**src/rtl/if_pc_unit_if.sv**
```systemverilog
// Fetch PC control/status bundle between PC-select logic and the fetch PC register.
// No storage; latency belongs to the attached modules.
// No backpressure beyond stallf, which the master drives.
interface if_pc_unit_if #(
    parameter int XLEN = 32
) ();
    logic            stallf;
    logic            redirect_valid;
    logic [XLEN-1:0] redirect_pc;
    logic            exc_valid;
    logic [XLEN-1:0] pcfetch;
    logic [XLEN-1:0] pcplus;
    logic            fetch_valid;
    logic            misalign_err;
    logic [XLEN-1:0] badaddr;

    modport master (
        output stallf, redirect_valid, redirect_pc, exc_valid,
        input  pcfetch, pcplus, fetch_valid, misalign_err, badaddr
    );

    modport slave (
        input  stallf, redirect_valid, redirect_pc, exc_valid,
        output pcfetch, pcplus, fetch_valid, misalign_err, badaddr
    );
endinterface

```
**src/rtl/if_pc_unit.sv**
```systemverilog
// Fetch-stage PC: sequential advance, redirects, exceptions, misaligned-target trap.
// Latency: one cycle from any input event to pcfetch; pcplus is combinational.
// Backpressure: stallf holds the PC; a redirect seen under stall is parked until release.
module if_pc_unit #(
    parameter int              XLEN         = 32,
    parameter logic [XLEN-1:0] RESET_VECTOR = 32'h0040_0030,
    parameter logic [XLEN-1:0] EXC_VECTOR   = 32'h8000_0180,
    parameter int              PC_STEP      = 4,
    parameter int              ALIGN_BITS   = 2
) (
    input  logic          clk,
    input  logic          reset,
    if_pc_unit_if.slave   pc_if
);
    typedef enum logic [1:0] {BOOT, RUN, PEND} state_t;

    state_t          state, state_nxt;
    logic [XLEN-1:0] pc_q, pc_nxt;
    logic [XLEN-1:0] pend_q, pend_nxt;
    logic [XLEN-1:0] bad_q, bad_nxt;
    logic            vld_q, vld_nxt;
    logic            err_q, err_nxt;
    logic            misaligned;

    generate
        if (ALIGN_BITS > 0) begin : g_align
            assign misaligned = pc_if.redirect_valid &&
                                (pc_if.redirect_pc[ALIGN_BITS-1:0] != '0);
        end else begin : g_noalign
            assign misaligned = 1'b0;
        end
    endgenerate

    // Redirects arriving in BOOT are not taken; only exceptions act there.
    always_comb begin
        state_nxt = state;
        pc_nxt    = pc_q;
        pend_nxt  = pend_q;
        bad_nxt   = bad_q;
        vld_nxt   = vld_q;
        err_nxt   = 1'b0;
        if (pc_if.exc_valid) begin
            pc_nxt    = EXC_VECTOR;
            vld_nxt   = 1'b1;
            state_nxt = RUN;
        end else if (state == BOOT) begin
            vld_nxt   = 1'b1;
            state_nxt = RUN;
        end else if (misaligned) begin
            pc_nxt    = EXC_VECTOR;
            bad_nxt   = pc_if.redirect_pc;
            err_nxt   = 1'b1;
            vld_nxt   = 1'b1;
            state_nxt = RUN;
        end else if (pc_if.redirect_valid && !pc_if.stallf) begin
            pc_nxt    = pc_if.redirect_pc;
            vld_nxt   = 1'b1;
            state_nxt = RUN;
        end else if (pc_if.redirect_valid) begin
            // Park the target and kill the wrong-path fetch; last redirect wins.
            pend_nxt  = pc_if.redirect_pc;
            vld_nxt   = 1'b0;
            state_nxt = PEND;
        end else if (pc_if.stallf) begin
            state_nxt = state;
        end else if (state == PEND) begin
            pc_nxt    = pend_q;
            vld_nxt   = 1'b1;
            state_nxt = RUN;
        end else begin
            pc_nxt    = pc_q + XLEN'(PC_STEP);
        end
    end

    always_ff @(posedge clk) begin
        if (reset) begin
            state  <= BOOT;
            pc_q   <= RESET_VECTOR;
            pend_q <= '0;
            bad_q  <= '0;
            vld_q  <= 1'b0;
            err_q  <= 1'b0;
        end else begin
            state  <= state_nxt;
            pc_q   <= pc_nxt;
            pend_q <= pend_nxt;
            bad_q  <= bad_nxt;
            vld_q  <= vld_nxt;
            err_q  <= err_nxt;
        end
    end

    assign pc_if.pcfetch      = pc_q;
    assign pc_if.pcplus       = pc_q + XLEN'(PC_STEP);
    assign pc_if.fetch_valid  = vld_q;
    assign pc_if.misalign_err = err_q;
    assign pc_if.badaddr      = bad_q;
endmodule

```
**src/flat_wrapper.sv**
```systemverilog
// flat-port wrapper written by rule: the top's interface ports become plain ports
module if_pc_unit_flat 
#(
    parameter int              XLEN         = 32,
    parameter logic [XLEN-1:0] RESET_VECTOR = 32'h0040_0030,
    parameter logic [XLEN-1:0] EXC_VECTOR   = 32'h8000_0180,
    parameter int              PC_STEP      = 4,
    parameter int              ALIGN_BITS   = 2
)
  (clk, reset, pc_if_stallf, pc_if_redirect_valid, pc_if_redirect_pc, pc_if_exc_valid, pc_if_pcfetch, pc_if_pcplus, pc_if_fetch_valid, pc_if_misalign_err, pc_if_badaddr);
  if_pc_unit_if #(.XLEN(XLEN)) pc_if_i ();
  input  logic clk;
  input  logic reset;
  input wire logic [$bits(pc_if_i.stallf)-1:0] pc_if_stallf;
  input wire logic [$bits(pc_if_i.redirect_valid)-1:0] pc_if_redirect_valid;
  input wire logic [$bits(pc_if_i.redirect_pc)-1:0] pc_if_redirect_pc;
  input wire logic [$bits(pc_if_i.exc_valid)-1:0] pc_if_exc_valid;
  output wire logic [$bits(pc_if_i.pcfetch)-1:0] pc_if_pcfetch;
  output wire logic [$bits(pc_if_i.pcplus)-1:0] pc_if_pcplus;
  output wire logic [$bits(pc_if_i.fetch_valid)-1:0] pc_if_fetch_valid;
  output wire logic [$bits(pc_if_i.misalign_err)-1:0] pc_if_misalign_err;
  output wire logic [$bits(pc_if_i.badaddr)-1:0] pc_if_badaddr;
  assign pc_if_i.stallf = pc_if_stallf;
  assign pc_if_i.redirect_valid = pc_if_redirect_valid;
  assign pc_if_i.redirect_pc = pc_if_redirect_pc;
  assign pc_if_i.exc_valid = pc_if_exc_valid;
  assign pc_if_pcfetch = pc_if_i.pcfetch;
  assign pc_if_pcplus = pc_if_i.pcplus;
  assign pc_if_fetch_valid = pc_if_i.fetch_valid;
  assign pc_if_misalign_err = pc_if_i.misalign_err;
  assign pc_if_badaddr = pc_if_i.badaddr;
  if_pc_unit #(.XLEN(XLEN), .RESET_VECTOR(RESET_VECTOR), .EXC_VECTOR(EXC_VECTOR), .PC_STEP(PC_STEP), .ALIGN_BITS(ALIGN_BITS)) u_core (.clk(clk), .reset(reset), .pc_if(pc_if_i));
endmodule
```
**config.mk**
```make
export PLATFORM = ihp-sg13g2
export DESIGN_NAME = if_pc_unit_flat
export DESIGN_NICKNAME = d
export VERILOG_FILES = /design/src/rtl/if_pc_unit_if.sv /design/src/rtl/if_pc_unit.sv /design/src/flat_wrapper.sv
export SDC_FILE = /design/constraint.sdc
export NUM_CORES = 1
export LEC_CHECK = 0
export BUFFER_PORTS_ARGS = -buffer_cell sg13g2_buf_2
export CAP_MARGIN = 15
export CORE_MARGIN = 17
export CORE_UTILIZATION = 50
export DETAILED_ROUTE_END_ITERATION = 16
export PLACE_DENSITY = 0.75
export SETUP_SLACK_MARGIN = 0.2
export SLEW_MARGIN = 20
export SYNTH_ARGS = -nofsm -noshare
export SYNTH_HDL_FRONTEND = slang
export SYNTH_SLANG_ARGS = --single-unit
export TNS_END_PERCENT = 50
```
**constraint.sdc**
```tcl
create_clock -name clk -period 1.38 [get_ports clk]
set_input_delay 0.207 -clock clk [delete_from_list [all_inputs] [get_ports clk]]
set_output_delay 0.207 -clock clk [all_outputs]
set_load 0.03 [all_outputs]
```
# After elaboration in Yosys (flattened, before gate mapping)
# Index checks and enable logic that the tools add are counted.
# totals
out_inout_bits	98
inputBits	37
reg_bits	100
n_memories	0
romBits	0
latch_bits	0
elab_cells	59
ramBits	0
# op_classes
div	0
n_lt_le_gt_ge	0
n_addsub	1
n_bitwise	4
n_shift	0
n_mul	0
reduce_logical	16
n_eq_ne	8
muxes	22
# op_table
op	n
2-to-1 mux 32 bit	7
adder 32 x 3 -> 32 bit (second input constant)	1
2-to-1 mux 1 bit	12
AND reduction 3 bit	3
inequality test 4 x 1 -> 1 bit (second input constant)	2
2-to-1 mux 2 bit	3
inequality test 3 x 1 -> 1 bit (second input constant)	2
inequality test 6 x 1 -> 1 bit (second input constant)	1
nonzero test 6 bit	1
AND reduction 5 bit	1
OR reduction 5 bit	1
NOT 1 bit	4
AND reduction 2 bit	2
nonzero test 2 bit	2
OR reduction 3 bit	1
== test 2 bit (second input constant)	1
logical AND 1 bit	2
logical NOT 2 bit	1
inequality test 2 x 1 -> 1 bit (second input constant)	1
inequality test 2 bit (second input constant)	1
OR reduction 2 bit	1
logical NOT 1 bit	1

# Logic depth before layout (Yosys ltp)
# Gate-level depths: netlist of run 1.
# logic_depth
ltp_word	8
depth_mapped	9
mapped_depth_nobuf	5

# Worst setup path after synthesis of run 1
# Ideal clock, no wire load.
# synth_timing
path_type	reg-to-reg
from	register u_core.pc_q[11], in the netlist u_core.pc_if.pcfetch[11]
to	register u_core.pc_q[28], in the netlist u_core.pc_if.pcfetch[28]
setup_slack_ns	-0.288
setup_ns	0.119
stages_incl_launch_ff	8
t_arrival_ns	1.549
synth_period_minus_slack_ns	1.668
path_cell_list	dfrbpq_1 -> buf_8 -> nand4_1 -> buf_4 -> or4_2 -> nor4_1 -> xor2_1 -> a21o_1
# synth_via
elab_chain_cells	6
# synth_rtl
item	line_no	rtl
from (decl)	if_pc_unit.sv:18	logic [XLEN-1:0] pc_q, pc_nxt;
from (signal assigned)	if_pc_unit.sv:85	pc_q <= pc_nxt;
adder 32 x 3 -> 32 bit	n/a	
named net pc_if_pcplus[28]	flat_wrapper.sv:19	output wire logic [$bits(pc_if_i.pcplus)-1:0] pc_if_pcplus;
2-to-1 mux 32 bit	if_pc_unit.sv:66	end else if (state == PEND) begin
2-to-1 mux 32 bit	if_pc_unit.sv:64	end else if (pc_if.stallf) begin
2-to-1 mux 32 bit	if_pc_unit.sv:59	end else if (pc_if.redirect_valid) begin
2-to-1 mux 32 bit	if_pc_unit.sv:55	end else if (pc_if.redirect_valid && !pc_if.stallf) begin
2-to-1 mux 32 bit	if_pc_unit.sv:49	end else if (misaligned) begin
# The timed path passes the listed nets, and every way through them passes these cells. The select of a mux whose other input is x is not followed.
# A chain may end at the register's enable or synchronous reset.

# Worst setup path after layout of run 1
# layout_timing
from	register u_core.pc_q[14], in the netlist u_core.pc_if.pcfetch[14]
to	output pc_if_pcplus[29]
# layout_via
elab_chain_cells	1
# layout_rtl
item	line_no	rtl
adder 32 x 3 -> 32 bit	if_pc_unit.sv:94	assign pc_if.pcplus = pc_q + XLEN'(PC_STEP);
to (decl)	flat_wrapper.sv:19	
# Every way passes these cells.

==> results of run 1 <==
==> stage by stage <==
step / setup WS, ps / hold slack (ps)
after global routing: -410.3 / 81.27
after CTS: -339.2 / 75.20
after global placement: -25.23 / 269.5
after detailed placement: -7.860 / 268.4
after floorplan: -175.0 / 256.1
final: -307.4 / 97.64
==> cells in the final DEF (no fill, tap or decap), drive strengths merged <==
master,count
nand4,13
xnor2,21
nand2,158
a22oi,27
or3,7
or2,4
and4,3
xor2,8
a21oi,74
a21o,14
or4,2
and2,13
and3,3
nand3,22
nor2,20
dfrbpq,99
o21ai,27
a221oi,6
buf,339
nand2b,13
mux2,7
inv,24
tiehi,99
nor3,9
nor2b,5
nand3b,4
nor4,13
==> registers in the layout (all words and copies together) (netlist names) <==
register,flops
u_core.pc_if.misalign_err,1
u_core.state,2
u_core.pc_if.pcfetch,32
u_core.pc_if.badaddr,32
u_core.pend_q,32
==> final timing paths <==
check / depth (start not counted) / from / endpoint
worst min-delay path: 2 / reset / u_core.pend_q[22]
worst max-delay path: 7 / u_core.pc_if.pcfetch[14] / pc_if_pcplus[29]
worst max register to register: 14 / u_core.pc_if.pcfetch[9] / u_core.pc_if.pcfetch[22]
worst min register to register: 1 / u_core.pend_q[1] / u_core.pend_q[1]
==> cell usage after synthesis (4+ instances only) <==
cell type | n | area [um^2]
a21o_1 | 14 | 177.8
a21oi_1 | 74 | 671.3
a221oi_1 | 6 | 87.09
a22oi_1 | 27 | 292.9
and2_1 | 13 | 117.9
buf_1 | 44 | 319.3
buf_2 | 13 | 117.9
dfrbpq_1 | 99 | 4850
inv_1 | 11 | 59.88
mux2_1 | 7 | 127.0
nand2_1 | 157 | 1139
nand2b_1 | 13 | 117.9
nand3_1 | 22 | 199.6
nand3b_1 | 4 | 50.80
nand4_1 | 13 | 141.5
nor2_1 | 20 | 145.2
nor2b_1 | 5 | 45.36
nor3_1 | 8 | 72.58
nor4_1 | 11 | 119.8
o21ai_1 | 27 | 244.9
or2_1 | 4 | 36.29
or3_1 | 7 | 88.91
xnor2_1 | 21 | 304.8
xor2_1 | 8 | 116.1
==> cell type report <==
class / count / area, um^2 / area share
clock buffer: 18 / 756.6 / 0.05349
clock inverter: 13 / 70.76 / 0.005003
inverter: 11 / 59.88 / 0.004233
multi-input combinational: 473 / 4621 / 0.3267
sequential: 99 / 4866 / 0.3440
tie: 99 / 718.5 / 0.05080
timing repair buffer: 321 / 3052 / 0.2158
==> report_power, final <==
part / total [mW] / switching, mW / internal, mW
Sequential: 3.98 / 0.0246 / 3.96
Clock: 2.66 / 0.893 / 1.77
Combinational: 0.535 / 0.338 / 0.196
Total: 7.18 / 1.26 / 5.93
==> cell families (layout without fill, tap and decap cells) <==
group	after synthesis	in the layout
other	1	99
AND/OR/NAND/NOR	289	289
flip-flops	99	99
multiplexers	7	7
XOR/XNOR	29	29
AO/OA/AOI/OAI	148	148
buffers and inverters	73	363
==> worst reg2reg max path, stage by stage (launching register included) <==
cell	delay, ps
dfrbpq_2	190
nand3_1	90
buf_4	100
nor4_2	170
buf_2	130
buf_8	80
nand4_1	120
xnor2_1	140
buf_1	80
buf_1	60
buf_1	60
buf_1	60
buf_1	60
buf_1	70
a21o_1	120
==> per-layer routing <==
layer / share of wire / routed length, um / up-vias
Metal1: - / - / 2959
Metal2: 0.54 / 14170 / 2686
Metal5: 0.0013 / 33 / -
Metal4: 0.052 / 1368 / 4
Metal3: 0.41 / 10740 / 216
==> what timing repair did <==
item,CTS,global route
pin swaps,24,35
resized for setup,23,57
setup buffers,44,16
endpoints found under the setup margin,99,105
==> run metrics, run 1 <==
outcome=finished with violations; failing checks=fanout limit, setup timing; placed inst area=12,480 um^2; RSZ-0062 raised after global routing=true; final setup fails=31; proportion of synthesized area in mux cells=0.01278; Crit-path slowest cell=or4_2; First DRT Iteration DRCs=357; PD cells=507.7 nW/um^2; hold buffers post-CTS=0; Total Routing Usage GR=0.1140; Avg WL per Cell=25.45 um; # port buffers=134; Worst setup SP type=flop; antenna viol nets, final=0; design area=14,150 um^2; CTS buffer count=17; Pre-Repair DR Iteration Count=5; Critical Path, Cell by Cell=nand4_1 -> buf_4 -> or4_2 -> nor4_2 -> nand2_1 -> xnor2_1 -> buf_2; fin crit period=1687 ps; fillcell total=872; cell row count=36; Die Span X=175.0 um; area share of and/or/nand/nor cells after synthesis=0.2475; # IOs=135; max-fanout violation count=1; Sum Neg Setup Slack=-5656 ps; clock latency on the worst-skew pair=300 ps; Mapped Cells=646; area grow syn2layout=42.37%; core area=19,140 um^2; Least-Margin Pin Slew=298.4 ps; Yosys reg bits=99; gr ovfl total=0; Yosys warnings=1; TAP cells=0; die area=30,610 um^2; DR vias=5,865; Worst VDD drop=14.03 mV; Main synth FF type=dfrbpq_1; Die Y=175.0 um; clk sinks=99; max-slew violation count=0; Total Wirelength=26,320 um; Critical Path Fanout Max=4; GRT Max-Usage Layer=Metal2; CP bufs+invs=2; CP Class=reg2out; largest net degree at the start of global routing=17; Metal2 Usage GRT=0.3070; # DRC=0; post-synthesis xor/xnor area fraction=0.04237; TritonCTS clock tree=done; initial antenna violation count=0; critical path arrival=1480 ps; DP HPWL=20,510 um; Initial Util=0.5192; fraction of layout cells with a size suffix above 1=0.2379; compound-gate portion of the synthesized area=0.1484; Net count, final=1,059; Synth cell types=34; Bufs on Longest Clock Path=2; Slew Limit Headroom=0.8810; skew final=4.288 ps; cell area after synthesis=9936 um^2; first-pass GRT wire length=39,910 um; power consumption=7.182 mW; clk slew on worst S/H paths=30 ps; fin util=0.7391; CP peak stage delay=260 ps; Lkg Pwr=409.7 nW; Setup WS post-layout=-307.4 ps; DR vias/cell=5.672; Metal4 GRT Util=0.002353; HP Class=in2reg; Root Driver=buf_8; average size of a mapped cell=15.38 um^2; CP top delay family=simple AND/OR/NAND/NOR gates; main combinational cell family by area after synthesis=simple AND/OR/NAND/NOR gates; Fmax achieved=592.6 MHz; sequential-to-total area share from yosys stat=0.4882; diodes inserted=0; Fin. Hold Viols=0; Layout Cells excl Fill=1,034; crit end category=output pin; GP Congestion=0.5209; internal reg-to-reg setup slack=-260 ps; WP data required=1170 ps; CTS HTree Levels=4; Metal3 Usage GRT=0.1639; final worst-path cycle share=1.223; number of global-route vias before repair=5,746; placed cells=943; maxcap violations=0
No activity file was read; power rests on OpenSTA's default activity.
==> inputs of run 2 (changes only) <==
--- a/config.mk
+++ b/config.mk
@@ -7,7 +7,7 @@
 export LEC_CHECK = 0
 export BUFFER_PORTS_ARGS = -buffer_cell sg13g2_buf_2
 export CAP_MARGIN = 15
-export CORE_MARGIN = 17
+export CORE_MARGIN = 20
 export CORE_UTILIZATION = 50
 export DETAILED_ROUTE_END_ITERATION = 16
 export PLACE_DENSITY = 0.75
==> run metrics, run 2 (synthesis results as in run 1) <==
skew final=7.177 ps (+2.890 ps); CTS HTree Levels=4 (unchanged); Die Span X=181.0 um (+3.4%); Slew Limit Headroom=0.8744 (-0.006597); # DRC=0 (unchanged); Initial Util=0.5192 (unchanged); HP Class=in2reg; failing checks=fanout limit, setup timing; Worst Hold Depth=3 (+1); # port buffers=134 (unchanged); final worst-path cycle share=1.283 (+0.06061); Die Y=181.0 um (+3.4%); Worst setup SP type=flop; max-fanout violation count=1 (unchanged); fraction of layout cells with a size suffix above 1=0.2466 (+0.008704); final setup fails=36 (+16%); dpl ws=-64.77 ps (-56.90 ps); crit end category=output pin; initial antenna violation count=0 (unchanged); core area=19,140 um^2 (unchanged); outcome=finished with violations; Fmax achieved=564.6 MHz (-4.7%); PD cells=505.0 nW/um^2 (-0.54%); placed inst area=12,410 um^2 (-0.58%); first-pass GRT wire length=39,740 um (-0.41%); GP Congestion=0.5788 (+11%); RSZ-0062 raised after global routing=true; WP data required=1170 ps (about the same); diodes inserted=0 (unchanged); internal reg-to-reg setup slack=-270 ps (about the same); Net count, final=1,060 (+0.094%); most frequent cells in the layout=buf_2 (157), nand2_1 (141), buf_1 (136); Lkg Pwr=412.1 nW (+0.58%); CTS buffer count=17 (unchanged); CP Class=reg2out; critical path arrival=1560 ps (+80 ps); routed length on Metal2=14,100 um (-0.52%); Crit-path slowest cell=or4_2; clk sinks=99 (unchanged); fin crit period=1771 ps (+83.65 ps); DR vias=6,007 (+2.4%); number of global-route vias before repair=5,710 (-0.63%); fillcell total=860 (-1.4%); placed cells=939 (-0.42%); Metal3 WL post-DR=11,120 um (+3.5%); max-slew violation count=0 (unchanged); wire length on Metal4=1732 um (+27%); commonest non-fill, non-tap cell in the layout=buf_2; R2R Path Start=u_core.pc_if.pcfetch[11]; fin util=0.7413 (+0.002181); top layer in use=Metal5; # IOs=135 (unchanged); DR vias/cell=5.809 (+2.4%); antenna viol nets, final=0 (unchanged); Sum Neg Setup Slack=-7269 ps (-1613 ps); Fin. Hold Viols=0 (unchanged); Pre-Repair DR Iteration Count=5 (unchanged); power consumption=7.165 mW (-0.25%); hold slack=94.66 ps (-2.982 ps); area of the multi-input gates=4672 um^2 (+1.1%); First DRT Iteration DRCs=341 (-4.5%); clock latency on the worst-skew pair=300 ps (about the same); reg2reg path depth=14 (unchanged); gr ovfl total=0 (unchanged); worst reg2reg path endpoint=u_core.pc_if.pcfetch[15]; Bufs on Longest Clock Path=2 (unchanged); TritonCTS clock tree=done; clk slew on worst S/H paths=30 ps (about the same); Worst Hold End=u_core.pc_if.badaddr[13]; Layout Cells excl Fill=1,034 (unchanged); Worst VDD drop=6.498 mV (-54%); hold buffers post-CTS=0 (unchanged); Avg WL per Cell=26.10 um (+2.6%); CP peak stage delay=240 ps (-20 ps); area grow syn2layout=42.79%; Critical Path, Cell by Cell=nand4_1 -> buf_4 -> or4_2 -> nor4_2 -> xor2_1 -> buf_2; crit path from=u_core.pc_if.pcfetch[11]; cell row count=36 (unchanged); DP HPWL=20,630 um (+0.60%); Root Driver=buf_8; Least-Margin Pin Slew=315.0 ps (+16.54 ps); design area=14,190 um^2 (+0.29%); Setup WS post-layout=-391.0 ps (-83.65 ps); Total Wirelength=26,990 um (+2.6%); largest net degree at the start of global routing=17 (unchanged); Total Routing Usage GR=0.1062 (-0.007798); maxcap violations=0 (unchanged); hold_sp=pc_if_redirect_pc[13]; register area=4868 um^2 (about the same); die area=32,750 um^2 (+7.0%); TAP cells=0 (unchanged); Critical Path Fanout Max=3 (-1)
==> run 2: timing repair <==
item                       in CTS  in global routing
pin swaps                      35                 29
gates resized for setup        26                 62
setup endpoints to repair     105                 94
setup buffers                  42                 23
==> run 2: cell type report <==
type                    instances  area share
tie cells                      99     0.05065
clock buffers                  17     0.05282
repair buffers                322      0.2149
multi-input cells             473      0.3293
flip-flops and latches         99      0.3431
clock inverters                13    0.004988
inverters                      11    0.004220
==> run 2: how the worst max path moves through the flow <==
stage | endpoint | slack, ps | depth (start not counted)
floorplan | u_core.pc_if.pcfetch[25] | -180 | 8
global placement | u_core.pend_q[14] | -20 | 8
detailed placement | pc_if_pcplus[29] | -60 | 7
CTS | pc_if_pcplus[29] | -380 | 7
global route | pc_if_pcplus[24] | -510 | 9
finish | pc_if_pcplus[28] | -390 | 6
==> run 2: critical path, delay by kind of cell (launching register included) <==
kind / cells / cell delay [ps]
simple gates: 3 / 560
buf+inv: 2 / 290
xor+xnor: 1 / 230
flops: 1 / 180
==> run 2: routing by layer <==
layer	vias up	global-route usage
Metal1	2942	-
Metal2	2745	0.2784
Metal3	314	0.1551
Metal4	6	0.006563
Metal5	-	0
==> run 2: power breakdown <==
part | total, mW | switching, mW | internal, mW
Sequential | 3.98 | 0.0215 | 3.96
Combinational | 0.526 | 0.340 | 0.185
Clock | 2.66 | 0.894 | 1.76
==> inputs of run 3 (changes only) <==
--- a/config.mk
+++ b/config.mk
@@ -11,7 +11,7 @@
 export CORE_UTILIZATION = 50
 export DETAILED_ROUTE_END_ITERATION = 16
 export PLACE_DENSITY = 0.75
-export SETUP_SLACK_MARGIN = 0.2
+export SETUP_SLACK_MARGIN = 0.4
 export SLEW_MARGIN = 20
 export SYNTH_ARGS = -nofsm -noshare
 export SYNTH_HDL_FRONTEND = slang
==> run metrics, run 3 (synthesis results as in run 1) <==
outcome=finished with violations; failing checks=fanout limit, setup timing; antenna viol nets, final=0 (unchanged); Die Span X=181.0 um (unchanged); dpl ws=-67.50 ps (-2.732 ps); final setup fails=35 (-2.8%); hold slack=98.01 ps (+3.344 ps); Critical Path Fanout Max=4 (+1); # IOs=135 (unchanged); DR vias/cell=6.579 (+13%); DP HPWL=20,370 um (-1.3%); first-pass GRT wire length=45,760 um (+15%); fraction of layout cells with a size suffix above 1=0.3956 (+0.1490); number of global-route vias before repair=6,328 (+11%); placed inst area=12,440 um^2 (+0.19%); TritonCTS clock tree=done; Pre-Repair DR Iteration Count=5 (unchanged); Root Driver=buf_8; critical path arrival=1600 ps (+40 ps); CTS HTree Levels=4 (unchanged); Least-Margin Pin Slew=492.7 ps (+177.7 ps); Avg WL per Cell=34.07 um (+31%); max-slew violation count=0 (unchanged); area of the multi-input gates=5233 um^2 (+12%); Lkg Pwr=359.4 nW (-13%); Fin. Hold Viols=0 (unchanged); WP data required=1170 ps (about the same); final worst-path cycle share=1.313 (+0.02945); clk sinks=99 (unchanged); Fmax achieved=552.0 MHz (-2.2%); Initial Util=0.5192 (unchanged); fillcell total=608 (-29%); cell row count=36 (unchanged); design area=16,140 um^2 (+14%); most frequent cells in the layout=buf_2 (167), buf_1 (148), tiehi (99); Total Routing Usage GR=0.1234 (+0.01724); diodes inserted=0 (unchanged); # DRC=0 (unchanged); CTS buffer count=17 (unchanged); fin crit period=1812 ps (+40.64 ps); area grow syn2layout=62.45%; clock latency on the worst-skew pair=310 ps (about the same); commonest non-fill, non-tap cell in the layout=buf_2; HP Class=in2reg; Slew Limit Headroom=0.8035 (-0.07089); skew final=7.536 ps (+0.3581 ps); initial antenna violation count=0 (unchanged); TAP cells=0 (unchanged); Bufs on Longest Clock Path=2 (unchanged); gr ovfl total=0 (unchanged); crit end category=output pin; Setup WS post-layout=-431.7 ps (-40.64 ps); Die Y=181.0 um (unchanged); largest net degree at the start of global routing=17 (unchanged); # port buffers=134 (unchanged); core area=19,140 um^2 (unchanged); Total Wirelength=37,370 um (+38%); die area=32,750 um^2 (unchanged); DR vias=7,217 (+20%); RSZ-0062 raised after global routing=true; clk slew on worst S/H paths=30 ps (about the same); PD cells=464.0 nW/um^2 (-8.1%); hold buffers post-CTS=0 (unchanged); maxcap violations=0 (unchanged); First DRT Iteration DRCs=889 (+160%); fin util=0.8434 (+0.1021); Worst setup SP type=flop; Worst VDD drop=6.477 mV (-0.32%); GP Congestion=0.5748 (-0.69%); Layout Cells excl Fill=1,097 (+6.1%); power consumption=7.490 mW (+4.5%); CP Class=reg2out; Net count, final=1,123 (+5.9%); placed cells=935 (-0.43%); Sum Neg Setup Slack=-9637 ps (-2368 ps); max-fanout violation count=1 (unchanged); register area=4872 um^2 (about the same)
==> run 3: timing repair <==
item	4_1_cts	5_1_grt
setup buffers	99	33
setup endpoints to repair	143	151
pin swaps	68	84
resized for setup	173	144
==> run 3: layout make-up <==
| class | instances | share of cell area |
|---|---|---|
| clock inverter | 13 | 0.004384 |
| multi-input combinational | 473 | 0.3242 |
| clock buffer | 17 | 0.04643 |
| inverter | 11 | 0.004496 |
| timing repair buffer | 385 | 0.2742 |
| sequential | 99 | 0.3018 |
| tie | 99 | 0.04451 |
==> run 3: layer usage <==
layer | track usage | share of wire | vias to the layer above | wire length [um]
Metal2 | 0.3231 | 0.47 | 3414 | 17540
Metal4 | 0.01080 | 0.14 | 19 | 5278
Metal3 | 0.1782 | 0.39 | 701 | 14450
Metal5 | 0 | 0.0029 | - | 109
Metal1 | - | - | 3083 | -
==> run 3: worst paths after layout <==
path / start / end / slack (ps) / cells after the start
max: u_core.pc_if.pcfetch[14] / pc_if_pcplus[27] / -430 / 7
min reg2reg: u_core.pend_q[1] / u_core.pend_q[1] / 280 / 1
max reg2reg: u_core.pc_if.pcfetch[7] / u_core.pc_if.pcfetch[14] / -420 / 12
min: pc_if_redirect_pc[24] / u_core.pend_q[24] / 100 / 3
==> run 3: worst max-delay path, stage by stage, from the launching register on <==
cell      delay, ps
dfrbpq_1        200
nand4_1         140
buf_4           120
buf_1            70
nor4_1          250
nand3_1         200
xnor2_1         160
buf_2           160
==> run 3: where the power goes <==
group,switching (mW),internal (mW)
logic,0.449,0.291
registers,0.0316,3.96
clock network,0.994,1.77
